**src/rtl/adder_and_subtractor_64bit_pkg.sv**
```systemverilog
// Shared constants for the ripple-carry adder/subtractor.
package adder_and_subtractor_64bit_pkg;
  localparam int   DEFAULT_WIDTH = 64;
  localparam logic MODE_ADD      = 1'b0;
  localparam logic MODE_SUB      = 1'b1;
endpackage

```
**src/rtl/adder_and_subtractor_64bit_full_adder.sv**
```systemverilog
// One ripple stage: gate-level full adder (XOR2/AND2/OR2).
module full_adder_1bit (
  input  logic A,
  input  logic B,
  input  logic Cin,
  output logic Sum,
  output logic Cout
);
  logic p, g, pc;

  assign p    = A ^ B;
  assign g    = A & B;
  assign pc   = p & Cin;
  assign Sum  = p ^ Cin;
  assign Cout = g | pc;
endmodule

```
**src/rtl/adder_and_subtractor_64bit.sv**
```systemverilog
// Registered add/subtract: Cin selects A+B or A-B via B inversion plus carry-in.
module adder_and_subtractor_64bit
  import adder_and_subtractor_64bit_pkg::*;
#(
  parameter int WIDTH = DEFAULT_WIDTH
) (
  input  logic             CLK,
  input  logic             Reset,
  input  logic             En,
  input  logic [WIDTH-1:0] A,
  input  logic [WIDTH-1:0] B,
  input  logic             Cin,
  output logic [WIDTH-1:0] Out,
  output logic             Cout,
  output logic             Ovf
);
  logic [WIDTH-1:0] b_x;
  logic [WIDTH-1:0] sum;
  logic [WIDTH:0]   carry;

  logic [WIDTH-1:0] out_d, out_q;
  logic             cout_d, cout_q;
  logic             ovf_d, ovf_q;

  // Cin doubles as the +1 of the two's-complement negation in subtract mode.
  assign carry[0] = Cin;

  for (genvar i = 0; i < WIDTH; i++) begin : g_bit
    assign b_x[i] = B[i] ^ Cin;
    full_adder_1bit u_fa (
      .A    (A[i]),
      .B    (b_x[i]),
      .Cin  (carry[i]),
      .Sum  (sum[i]),
      .Cout (carry[i+1])
    );
  end

  always_comb begin
    out_d  = out_q;
    cout_d = cout_q;
    ovf_d  = ovf_q;
    if (En) begin
      out_d  = sum;
      cout_d = carry[WIDTH];
      ovf_d  = carry[WIDTH] ^ carry[WIDTH-1];
    end
  end

  always_ff @(posedge CLK) begin
    if (!Reset) begin
      out_q  <= '0;
      cout_q <= 1'b0;
      ovf_q  <= 1'b0;
    end else begin
      out_q  <= out_d;
      cout_q <= cout_d;
      ovf_q  <= ovf_d;
    end
  end

  assign Out  = out_q;
  assign Cout = cout_q;
  assign Ovf  = ovf_q;
endmodule

```
**config.mk**
```make
export PLATFORM = asap7
export DESIGN_NAME = adder_and_subtractor_64bit
export DESIGN_NICKNAME = d
export VERILOG_FILES = /design/src/rtl/adder_and_subtractor_64bit_pkg.sv /design/src/rtl/adder_and_subtractor_64bit_full_adder.sv /design/src/rtl/adder_and_subtractor_64bit.sv
export SDC_FILE = /design/constraint.sdc
export NUM_CORES = 1
export LEC_CHECK = 0
export BUFFER_PORTS_ARGS = -buffer_cell BUFx2_ASAP7_75t_R
export CORE_UTILIZATION = 49
export CORNER = TC
export CTS_BUF_LIST = BUFx8_ASAP7_75t_R
export CTS_CLUSTER_SIZE = 10
export DETAILED_ROUTE_END_ITERATION = 16
export GPL_ROUTABILITY_DRIVEN = 0
export PLACE_DENSITY = 0.84
export RECOVER_POWER = 100
export SLEW_MARGIN = 20
export SYNTH_ARGS = -nofsm -noshare
export SYNTH_HDL_FRONTEND = slang
export SYNTH_SLANG_ARGS = --single-unit
```
**constraint.sdc**
```tcl
# times in ps, capacitances in fF
create_clock -name CLK -period 8300 [get_ports CLK]
set_input_delay 1245 -clock CLK [delete_from_list [all_inputs] [get_ports CLK]]
set_output_delay 1245 -clock CLK [all_outputs]
set_load 0.5 [all_outputs]
```
Word level (Yosys, flattened, before mapping)
Index checks and enable logic that the tools add are counted.

word-level totals
  register bits = 66
  input port bits = 132
  logic and storage cells = 388

operators by class
  bitwise logic cells = 385

operators by type and width
  operator   count
  XOR 1 bit  193
  AND 1 bit  128
  OR 1 bit   64

Longest topological paths before layout
Gate-level depths: netlist of the first run.

  depth after elaboration = 131
  mapped depth = 127
  mapped depth without buffers = 126

Modules after synthesis
Synthesis of the first run repeated with hierarchy kept, for this count alone.

unflattened totals
  cells, all modules = 615
  area, all modules = 74.183 sq um

modules (own cells, without submodules)
  module                      times used  cells each  area each (sq um)  sequential area each (sq um)
  adder_and_subtractor_64bit  1           423         51.788             19.246
  full_adder_1bit             64          3           0.350              0.000

Least setup slack after synthesis of the first run
Ideal clock, no wire load.

  kind = input to register
  start = input port Cin
  end = register out_q[63], in the netlist Out[63]
  library setup time = 20.1 ps
  arrival time = 4072.8 ps
  data required time = 8279.9 ps
  path slack = 4207.1 ps
  cell stages on the path = 126
  buffers on the path = 2
  cell sequence = BUFx6f > BUFx2 > XOR2x2 > FAx1 > INVx1 > FAx1 > INVx1 > FAx1 > INVx1 > FAx1 > INVx1 > FAx1 > INVx1 > FAx1 > INVx1 > FAx1 > INVx1 > FAx1 > [90 not listed] > INVx1 > FAx1 > INVx1 > FAx1 > INVx1 > FAx1 > INVx1 > FAx1 > INVx1 > FAx1 > INVx1 > FAx1 > INVx1 > FAx1 > FAx1 > FAx1 > NAND2x1 > OA211x2

on the way
  longest elaborated chain between the ends = 129
  elaborated cells between the ends (all ways) = 318
  those cells by class = bitwise: 318

ends and longest elaborated chain
  element               line                                         text
  from (decl)           adder_and_subtractor_64bit.sv:12             input logic Cin,
  XOR 1 bit             adder_and_subtractor_64bit.sv:29             assign b_x[i] = B[i] ^ Cin;
  XOR 1 bit             adder_and_subtractor_64bit_full_adder.sv:11  assign p = A ^ B;
  AND 1 bit             adder_and_subtractor_64bit_full_adder.sv:13  assign pc = p & Cin;
  OR 1 bit              adder_and_subtractor_64bit_full_adder.sv:15  assign Cout = g | pc;
  AND 1 bit             adder_and_subtractor_64bit_full_adder.sv:13
  OR 1 bit              adder_and_subtractor_64bit_full_adder.sv:15
  AND 1 bit             adder_and_subtractor_64bit_full_adder.sv:13
  OR 1 bit              adder_and_subtractor_64bit_full_adder.sv:15
  [113 not listed]      n/a
  OR 1 bit              adder_and_subtractor_64bit_full_adder.sv:15
  AND 1 bit             adder_and_subtractor_64bit_full_adder.sv:13
  OR 1 bit              adder_and_subtractor_64bit_full_adder.sv:15
  AND 1 bit             adder_and_subtractor_64bit_full_adder.sv:13
  OR 1 bit              adder_and_subtractor_64bit_full_adder.sv:15
  AND 1 bit             adder_and_subtractor_64bit_full_adder.sv:13
  OR 1 bit              adder_and_subtractor_64bit_full_adder.sv:15
  XOR 1 bit *           adder_and_subtractor_64bit_full_adder.sv:14  assign Sum = p ^ Cin;
  to (signal assigned)  adder_and_subtractor_64bit.sv:56             out_q <= out_d;
  to (decl)             adder_and_subtractor_64bit.sv:21             logic [WIDTH-1:0] out_d, out_q;

Mark *: on every way between the ends. The rest lies on a longest branch, timed or not.
A chain may end at the register's enable or synchronous reset.

Worst setup path after layout of the first run
Same ends and word-level chain as after synthesis.

==> results.sh, run 1 <==
export IMPL_status="finished clean"
export IMPL_crit_buf_inv=61
export IMPL_overflow=0
export IMPL_synth_net_count=686
export IMPL_grt_pass1_vias=4657
export IMPL_final_core_util=0.6302
export IMPL_drtAntennaViolNets=0
export IMPL_max_stage_delay_ps=65
export IMPL_die_h_microns=13.47
export IMPL_synthCells=491
export IMPL_grt_pass1_wl_mm=2.086
export IMPL_r2r_start="Ovf"
export IMPL_initial_core_util=0.4988
export IMPL_cp_slowest_cell="BUFx2"
export IMPL_min_period_ps=4259
export IMPL_slew_violations=0
export IMPL_first_pass_iters=4
export IMPL_tns_ps=0
export IMPL_maxSlewHeadroom=0.2031
export IMPL_grt_usage=0.09041
export IMPL_synth_area_leader_cell="DFFHQNx1"
export IMPL_drive_above_1_share=0.5104
export IMPL_vdd_ir_drop_max_mv=0.1423
export IMPL_drt_wl_total_mm=1.278
export IMPL_worstMarginPinSlew_ps=255.0
export IMPL_synth_area_top_cells="DFFHQNx1 30%, FAx1 20%, XOR2x2 15%, OA211x2 12%, INVx1 9.0%"
export IMPL_grt_max_degree=78
export IMPL_hp_class="reg2reg"
export IMPL_yosys_area_top_type_share=0.2986
export IMPL_start_kind="input pin"
export IMPL_via_per_inst=5.924
export IMPL_setup_slack_ps=4041
export IMPL_rsz0062_at_grt="no"
export IMPL_portBuffers=197
export IMPL_num_rows=42
export IMPL_ys_seq_area_frac=0.2986
export IMPL_r2r_slack_ps=8193
export IMPL_clk_pin_slew_ps=14
export IMPL_required_ps=8339
export IMPL_cp_max_fo=36
export IMPL_hold_path_cell_count=3
export IMPL_fmax_mhz=234.8
export IMPL_hold_buffers=0
export IMPL_clock_skew_ps=0
export IMPL_final_area_sq_um=81.43
export IMPL_period_share=0.5131
export IMPL_crit_family="adder cells"
export IMPL_cts_made_buffers=9
export IMPL_cp_arrival_ps=4298
export IMPL_clockBufferDepth=2
export IMPL_dp_hpwl_mm=1.060
export IMPL_yosysWarnings=1
export IMPL_r2r_end="Ovf"
export IMPL_syn_avg_cell_area_sq_um=0.1313
export IMPL_maxCapViolCount=0
export IMPL_drcViolationCount=0
export IMPL_die_width_microns=13.47
export IMPL_post_cts_setup_buffers=0
export IMPL_htreeDepth=3
export IMPL_io_pins=198
export IMPL_syn_to_final_growth_pct=26.36
export IMPL_hold_violations=0
export IMPL_path_common_cell="FAx1"
export IMPL_hp_start="Ovf"
export IMPL_ff2ff_path_depth=3
export IMPL_fillers=606
export IMPL_synth_cell_types=14
export IMPL_cts_tree="built"
export IMPL_core_sq_um=129.2
export IMPL_nNetsFinal=867
export IMPL_p_leak_nw=58.76
export IMPL_p_per_area_nw_per_um2=400.5
export IMPL_drtIter0Drc=123
export IMPL_cts_resized=0
export IMPL_vias=4502
export IMPL_critPathKind="in2reg"
export IMPL_pre_cts_ws_ps=3952
export IMPL_antenna_cells=0
export IMPL_setup_viol=0
export IMPL_cp_end_kind="flop"
export IMPL_wl_per_cell_microns=1.682
export IMPL_ctsRootBufferMaster="BUFx8"
export IMPL_clock_latency_ps=52
export IMPL_syn_area_sq_um=64.44
export IMPL_dpl_cell_area_sq_um=79.15
export IMPL_ys_ff_latch=66
export IMPL_design_die_area_sq_um=181.4
export IMPL_clkSinkCount=66
export IMPL_worstHoldEndpoint="Ovf"
[through the flow]
stage | std cells | power [mW] | hold WS, ps
2_1_floorplan | 491 | 0.02135 | 66.91
3_3_place_gp | 745 | 0.02438 | 69.71
3_5_place_dp | 745 | 0.02462 | 70.93
4_1_cts | 760 | 0.03285 | 71.77
5_1_grt | 760 | 0.03391 | 75.06
6_report | 760 | 0.03261 | 70.87
[power by group]
part           total (mW)  leakage [nW]  switching [mW]  internal [mW]
combinational      0.0129          40.7         0.00630        0.00660
clock             0.00833          3.02         0.00336        0.00497
sequential         0.0113          15.0        0.000304         0.0110
[area by class of cell]
class / count / area (sq um) / area share
flip-flops and latches: 66 / 19.25 / 0.2363
clock inverters: 3 / 0.1750 / 0.002149
well taps: 84 / 2.449 / 0.03008
repair buffers: 199 / 14.55 / 0.1787
inverters: 133 / 5.817 / 0.07144
clock buffers: 12 / 2.100 / 0.02578
multi-input cells: 263 / 37.09 / 0.4555
[cell usage after synthesis, drive strengths merged]
master / n
OA211: 66
OA21: 2
NAND2: 66
FA: 63
DFFHQN: 66
INV: 133
XNOR2: 3
XOR2: 61
AOI211: 1
BUF: 29
OAI21: 1
[flip-flops by register name (all words and copies together) (netlist names)]
name,cells
Cout,1
Out,64
Ovf,1
[kinds of logic after synthesis]
| logic type | share of synthesized area |
|---|---|
| simple gates | 0.08959 |
| fa+ha+maj | 0.1995 |
| buf+inv | 0.1258 |
| xor+xnor | 0.1593 |
| compound gates | 0.1271 |
| flops | 0.2986 |
[metal layers]
layer	track usage	routed length, microns	part of all wire
M2	0.1720	390	0.31
M5	0.05540	123	0.096
M7	0	0	0
M4	0.05123	174	0.14
M6	0	0	0
M3	0.1703	589	0.46
[placed cells by master, fill, tap and decap left out]
cell type / count
BUFx2: 196
INVx1: 134
DFFHQNx1: 66
NAND2x1: 66
OA211x2: 66
FAx1: 63
XOR2x2: 61
BUFx8: 12
XNOR2x2: 3
BUFx3: 3
OA21x2: 2
OAI21x1: 1
AOI211x1: 1
INVx3: 1
INVx2: 1
[how the worst max path moves through the flow]
| stage | cells after the start | from | end | slack, ps |
|---|---|---|---|---|
| floorplan | 126 | Cin | Out[63] | 4207 |
| global placement | 127 | Cin | Out[63] | 4018 |
| detailed placement | 127 | Cin | Out[63] | 3952 |
| CTS | 127 | Cin | Out[63] | 4003 |
| global route | 127 | Cin | Out[63] | 3854 |
| finish | 127 | Cin | Out[63] | 4041 |
[worst reg2reg max path: stages (launching register included)]
cell      delay [ps]
DFFHQNx1          49
INVx1             16
OAI21x1           12
AOI211x1          19
Note: power is estimated with default switching activity, not from simulation.
==> run 2: changes to the inputs <==
Settings changed: ABC_AREA from default to 1.
Clock period 8300 ps to 4070 ps, I/O delays scaled along.
==> run 2 against run 1 <==
Effect of this change:
- the flow now finishes with violations (slew limit)
- synthesized cell count down 0.20%
- sequential power grew 110%
- critical path depth shrank 3
- count of clock-buffer cells in the layout fell by 1
- highest routed layer unchanged
- die area increased by 1.5%
- critical endpoint unchanged
- hold slack worse by 19 ps
- utilization shrank 0.52 points
- power rose by 100%
- critical path type unchanged
- routed wire length grew 7.0%
==> results.sh, run 2 <==
export IMPL_cts_made_buffers=9
export IMPL_pre_cts_ws_ps=344.0
export IMPL_cts_resized=0
export IMPL_maxSlewHeadroom=-0.01260
export IMPL_ys_ff_latch=66
export IMPL_io_pins=198
export IMPL_syn_area_sq_um=65.58
export IMPL_cp_startpoint="Cin"
export IMPL_grt_pass1_vias=4940
export IMPL_crit_path_end="Out[63]"
export IMPL_vias=4520
export IMPL_r2r_end="Out[0]"
export IMPL_dpl_cell_area_sq_um=79.43
export IMPL_vdd_ir_drop_max_mv=0.2917
export IMPL_drive_above_1_share=0.4233
export IMPL_drtAntennaViolNets=0
export IMPL_min_period_ps=3684
export IMPL_initial_core_util=0.5028
export IMPL_ctsRootBufferMaster="BUFx8"
export IMPL_die_h_microns=13.57
export IMPL_synth_net_count=685
export IMPL_r2r_start="Out[0]"
export IMPL_fillers=665
export IMPL_ys_seq_area_frac=0.2935
export IMPL_postSynth_asyncResetShare=0
export IMPL_hold_violations=0
export IMPL_cp_end_kind="flop"
export IMPL_synthCells=490
export IMPL_synth_area_leader_cell="DFFHQNx1"
export IMPL_grt_pass1_wl_mm=2.235
export IMPL_violations="slew limit"
export IMPL_clockBufferDepth=2
export IMPL_period_share=0.9051
export IMPL_grt_max_degree=67
export IMPL_maxCapViolCount=0
export IMPL_power_uw=65.16
export IMPL_via_per_inst=5.932
export IMPL_post_cts_setup_buffers=0
export IMPL_syn_avg_cell_area_sq_um=0.1338
export IMPL_design_die_area_sq_um=184.1
export IMPL_r2r_slack_ps=3951
export IMPL_synth_top_flop_cell="DFFHQNx1"
export IMPL_antenna_cells=0
export IMPL_setup_viol=0
export IMPL_final_cell_mix="199 x BUFx2, 131 x INVx1, 66 x DFFHQNx1"
export IMPL_start_kind="input pin"
export IMPL_die_width_microns=13.57
export IMPL_clock_skew_ps=0
export IMPL_clk_pin_slew_ps=14
export IMPL_final_area_sq_um=81.52
export IMPL_nNetsFinal=869
export IMPL_critPathKind="in2reg"
export IMPL_hp_class="reg2reg"
export IMPL_synth_area_top_cells="DFFHQNx1 29%, FAx1 20%, XOR2x2 15%, AOI21x1 11%, INVx1 8.6%"
export IMPL_yosysWarnings=1
export IMPL_overflow=0
export IMPL_largest_reg_flops=64
export IMPL_drcViolationCount=0
export IMPL_worstMarginPinSlew_ps=324.0
export IMPL_fmax_mhz=271.5
export IMPL_setup_slack_ps=386.1
export IMPL_ff2ff_path_depth=3
export IMPL_p_per_area_nw_per_um2=799.4
export IMPL_cts_tree="built"
export IMPL_rsz0062_at_grt="no"
export IMPL_slew_violations=29
export IMPL_max_stage_delay_ps=108
export IMPL_grt_usage=0.09448
export IMPL_path_common_cell="FAx1"
export IMPL_status="finished with violations"
export IMPL_hold_buffers=0
export IMPL_num_rows=42
export IMPL_cp_slowest_cell="BUFx2"
export IMPL_htreeDepth=3
export IMPL_core_sq_um=130.4
export IMPL_post_synth_top_count_cell="INVx1"
export IMPL_layout_commonest_cell="BUFx2"
export IMPL_required_ps=4102
export IMPL_clock_latency_ps=52
export IMPL_tns_ps=0
export IMPL_clkSinkCount=66
export IMPL_drt_wl_total_mm=1.368
export IMPL_cp_max_fo=34
export IMPL_yosys_area_top_type_share=0.2935
export IMPL_first_pass_iters=3
export IMPL_yosys_top_cells_count="129 x INVx1, 66 x DFFHQNx1, 64 x AO21x1, 64 x AOI21x1, 63 x FAx1"
export IMPL_wl_per_cell_microns=1.795
export IMPL_syn_to_final_growth_pct=24.30
export IMPL_drtIter0Drc=95
export IMPL_p_leak_nw=56.90
export IMPL_portBuffers=197
export IMPL_cp_arrival_ps=3716
export IMPL_synth_cell_types=17
export IMPL_dp_hpwl_mm=1.131
==> run 2: cell types whose count changed after synthesis, sizes merged, moves of 4 or more <==
cell	previous run	this run
OA211	66	0
OA21	2	6
AO21	0	64
NAND2	66	1
AOI21	0	64
==> run 2: worst min path at each step <==
stage | from | end | slack (ps) | depth (start not counted)
final | Out[5] | Out[5] | 52 | 1
after global routing | Out[60] | Out[60] | 53 | 1
after CTS | Out[44] | Out[44] | 52 | 1
after detailed placement | Out[44] | Out[44] | 52 | 1
after global placement | Out[43] | Out[43] | 51 | 1
after floorplan | Out[5] | Out[5] | 50 | 1
==> run 2: critical path, delay by kind of cell <==
family	cells	cell delay (ps)
fa+ha+maj	61	1661
compound gates	2	42
xor+xnor	1	59
buf+inv	60	1306
==> run 2: logic make-up after synthesis <==
| kind of cell | synth area share |
|---|---|
| xor gates and xnor gates | 0.1590 |
| buffers and inverters | 0.1376 |
| and+or+nand+nor | 0.005336 |
| DFF | 0.2935 |
| AOI/OAI and AO/OA | 0.2085 |
| adders and majority gates | 0.1961 |
==> run 2: power by group <==
group | internal [mW] | leakage (nW) | switching [mW] | total (mW)
clock | 0.00934 | 2.81 | 0.00681 | 0.0162
combinational | 0.0129 | 39.1 | 0.0120 | 0.0249
sequential | 0.0225 | 15.0 | 0.00157 | 0.0241
==> run 2: cell type report <==
type	instances	area [sq um]	share of cell area
multi-input combinational	266	37.31	0.4577
sequential	66	19.25	0.2361
timing repair buffer	200	14.59	0.1790
inverter	131	5.774	0.07083
tap	84	2.449	0.03005
clock buffer	11	1.925	0.02361
clock inverter	4	0.2187	0.002683
==> run 2: routing by layer <==
metal / global-route usage / wire length [microns] / up-vias
M1: - / - / 1694
M2: 0.1774 / 422 / 2370
M3: 0.1885 / 645 / 305
M4: 0.03208 / 131 / 151
M5: 0.06890 / 169 / 0
M6: 0 / 0 / 0
M7: 0 / 0 / -
==> run 2: per-stage QoR <==
step             util  cells  hold slack [ps]
2_1_floorplan       -    490            50.42
3_3_place_gp   0.6090    747            51.45
3_5_place_dp   0.6090    747            51.99
4_1_cts        0.6254    762            52.15
5_1_grt        0.6250    762            52.88
6_report       0.6250    762            51.65
==> run 3: changes to the inputs <==
Settings changed: CTS_BUF_LIST BUFx8_ASAP7_75t_R to default.
Clock period 4070 ps to 3760 ps, I/O delays scaled along.
==> run 3 against run 2 <==
Effect of this change:
- the flow still finishes with violations (slew limit)
- critical path depth up 3
- power rose by 3.1%
- clock power shrank 11%
- clock skew stayed put
- utilization is 0.34 points lower
- first-iteration DRC count down 53%
- non-clock buffer count did not move
- register-to-register slack got worse by 310 ps
- routed wire length is 0.15% lower
- die area stayed put
- sequential cell count did not move
- largest cell class unchanged
==> results.sh, run 3 (synthesis gave the netlist of run 2 again) <==
export IMPL_start_kind="input pin"
export IMPL_ctsRootBufferMaster="BUFx4"
export IMPL_final_core_util=0.6216
export IMPL_design_die_area_sq_um=184.1
export IMPL_p_per_area_nw_per_um2=828.9
export IMPL_worstMarginPinSlew_ps=339.8
export IMPL_grt_max_degree=67
export IMPL_vias=4587
export IMPL_overflow=0
export IMPL_core_sq_um=130.4
export IMPL_top_layer="M5"
export IMPL_final_area_sq_um=81.08
export IMPL_cts_made_buffers=9
export IMPL_grt_pass1_wl_mm=2.207
export IMPL_first_pass_iters=3
export IMPL_die_h_microns=13.57
export IMPL_dpl_cell_area_sq_um=79.49
export IMPL_drcViolationCount=0
export IMPL_hold_violations=0
export IMPL_fmax_mhz=284.8
export IMPL_drtIter0Drc=45
export IMPL_cp_max_fo=4
export IMPL_status="finished with violations"
export IMPL_clock_latency_ps=61
export IMPL_min_period_ps=3511
export IMPL_post_cts_setup_buffers=0
export IMPL_hp_class="reg2reg"
export IMPL_path_common_cell="FAx1"
export IMPL_required_ps=3803
export IMPL_cp_slowest_cell="FAx1"
export IMPL_dp_hpwl_mm=1.114
export IMPL_cp_arrival_ps=3554
export IMPL_m4WireLength_microns=144
export IMPL_layout_commonest_cell="BUFx2"
export IMPL_m3_length_microns=635
export IMPL_initial_core_util=0.5028
export IMPL_critPathKind="in2reg"
export IMPL_drive_above_1_share=0.4256
export IMPL_cts_tree="built"
export IMPL_clk_pin_slew_ps=21
export IMPL_period_share=0.9338
export IMPL_power_internal_uw=45.32
export IMPL_grt_usage=0.09444
export IMPL_cts_resized=0
export IMPL_drtAntennaViolNets=0
export IMPL_tns_ps=0
export IMPL_final_cell_mix="202 x BUFx2, 130 x INVx1, 66 x DFFHQNx1"
export IMPL_clockBufferDepth=2
export IMPL_die_width_microns=13.57
export IMPL_rsz0062_at_grt="no"
export IMPL_slew_violations=56
export IMPL_io_pins=198
export IMPL_antenna_cells=0
export IMPL_p_leak_nw=56.13
export IMPL_max_stage_delay_ps=55
export IMPL_maxSlewHeadroom=-0.06181
export IMPL_maxCapViolCount=0
export IMPL_num_rows=42
export IMPL_htreeDepth=3
export IMPL_violations="slew limit"
export IMPL_via_per_inst=6.012
export IMPL_p_sw_uw=21.83
export IMPL_syn_to_final_growth_pct=23.63
export IMPL_clkSinkCount=66
export IMPL_vdd_ir_drop_max_mv=0.3449
export IMPL_power_frac_seq=0.385
export IMPL_clockPowerShare=0.215
export IMPL_portBuffers=197
export IMPL_drt_wl_total_mm=1.366
export IMPL_wl_m2_microns=410
export IMPL_grt_pass1_vias=4958
export IMPL_nNetsFinal=869
export IMPL_setup_viol=0
export IMPL_hold_buffers=0
export IMPL_cp_end_kind="flop"
export IMPL_p_comb_frac=0.400
export IMPL_largest_reg_flops=64
export IMPL_wl_per_cell_microns=1.790
export IMPL_clock_skew_ps=0
export IMPL_switching_share=0.3248
-- run 3: metal layers --
metal | GRT usage | vias up
M7 | 0 | -
M6 | 0 | 0
M5 | 0.07740 | 0
M4 | 0.03164 | 143
M3 | 0.1839 | 337
M2 | 0.1755 | 2415
M1 | - | 1692
-- run 3: power groups by stage --
| stage | combinational [mW] | sequential, mW | clock (mW) |
|---|---|---|---|
| after global routing | 0.0284 | 0.0260 | 0.0153 |
| final | 0.0269 | 0.0259 | 0.0144 |
| after CTS | 0.0272 | 0.0259 | 0.0147 |
| after detailed placement | 0.0271 | 0.0267 | 0 |
| after global placement | 0.0267 | 0.0266 | 0 |
| after floorplan | 0.0205 | 0.0265 | 0 |
-- run 3: final timing paths --
kind | startpoint | end | slack, ps | cells after the start
hold / removal | Out[12] | Out[12] | 52 | 1
setup / recovery | Cin | Out[63] | 249 | 127
setup reg to reg | Out[0] | Out[0] | 3641 | 3
hold reg to reg | Out[12] | Out[12] | 52 | 1
-- run 3: stage by stage --
step | power (mW) | cells | worst slack [ps] | hold WS [ps]
final | 0.06721 | 763 | 249.0 | 51.67
after global routing | 0.06977 | 763 | 51.92 | 52.47
after CTS | 0.06772 | 763 | 208.8 | 52.10
after detailed placement | 0.05380 | 747 | 154.7 | 52.07
after global placement | 0.05328 | 747 | 209.3 | 51.41
after floorplan | 0.04694 | 490 | 352.4 | 50.42
-- run 3: final cells by class --
cell class,instances,area [sq um]
Clock buffer,15,1.575
Sequential cell,66,19.25
Timing Repair Buffer,200,14.65
Tap cell,84,2.449
Inverter,131,5.774
Multi-Input combinational cell,266,37.31
Clock inverter,1,0.07290
Fill cell,639,49.35
-- run 3: critical path: cells and delay by family --
kind                       cells  cell delay [ps]
AOI/OAI and AO/OA              3               64
and+or+nand+nor                1               13
buffers and inverters         60             1176
adders and majority gates     63             1724
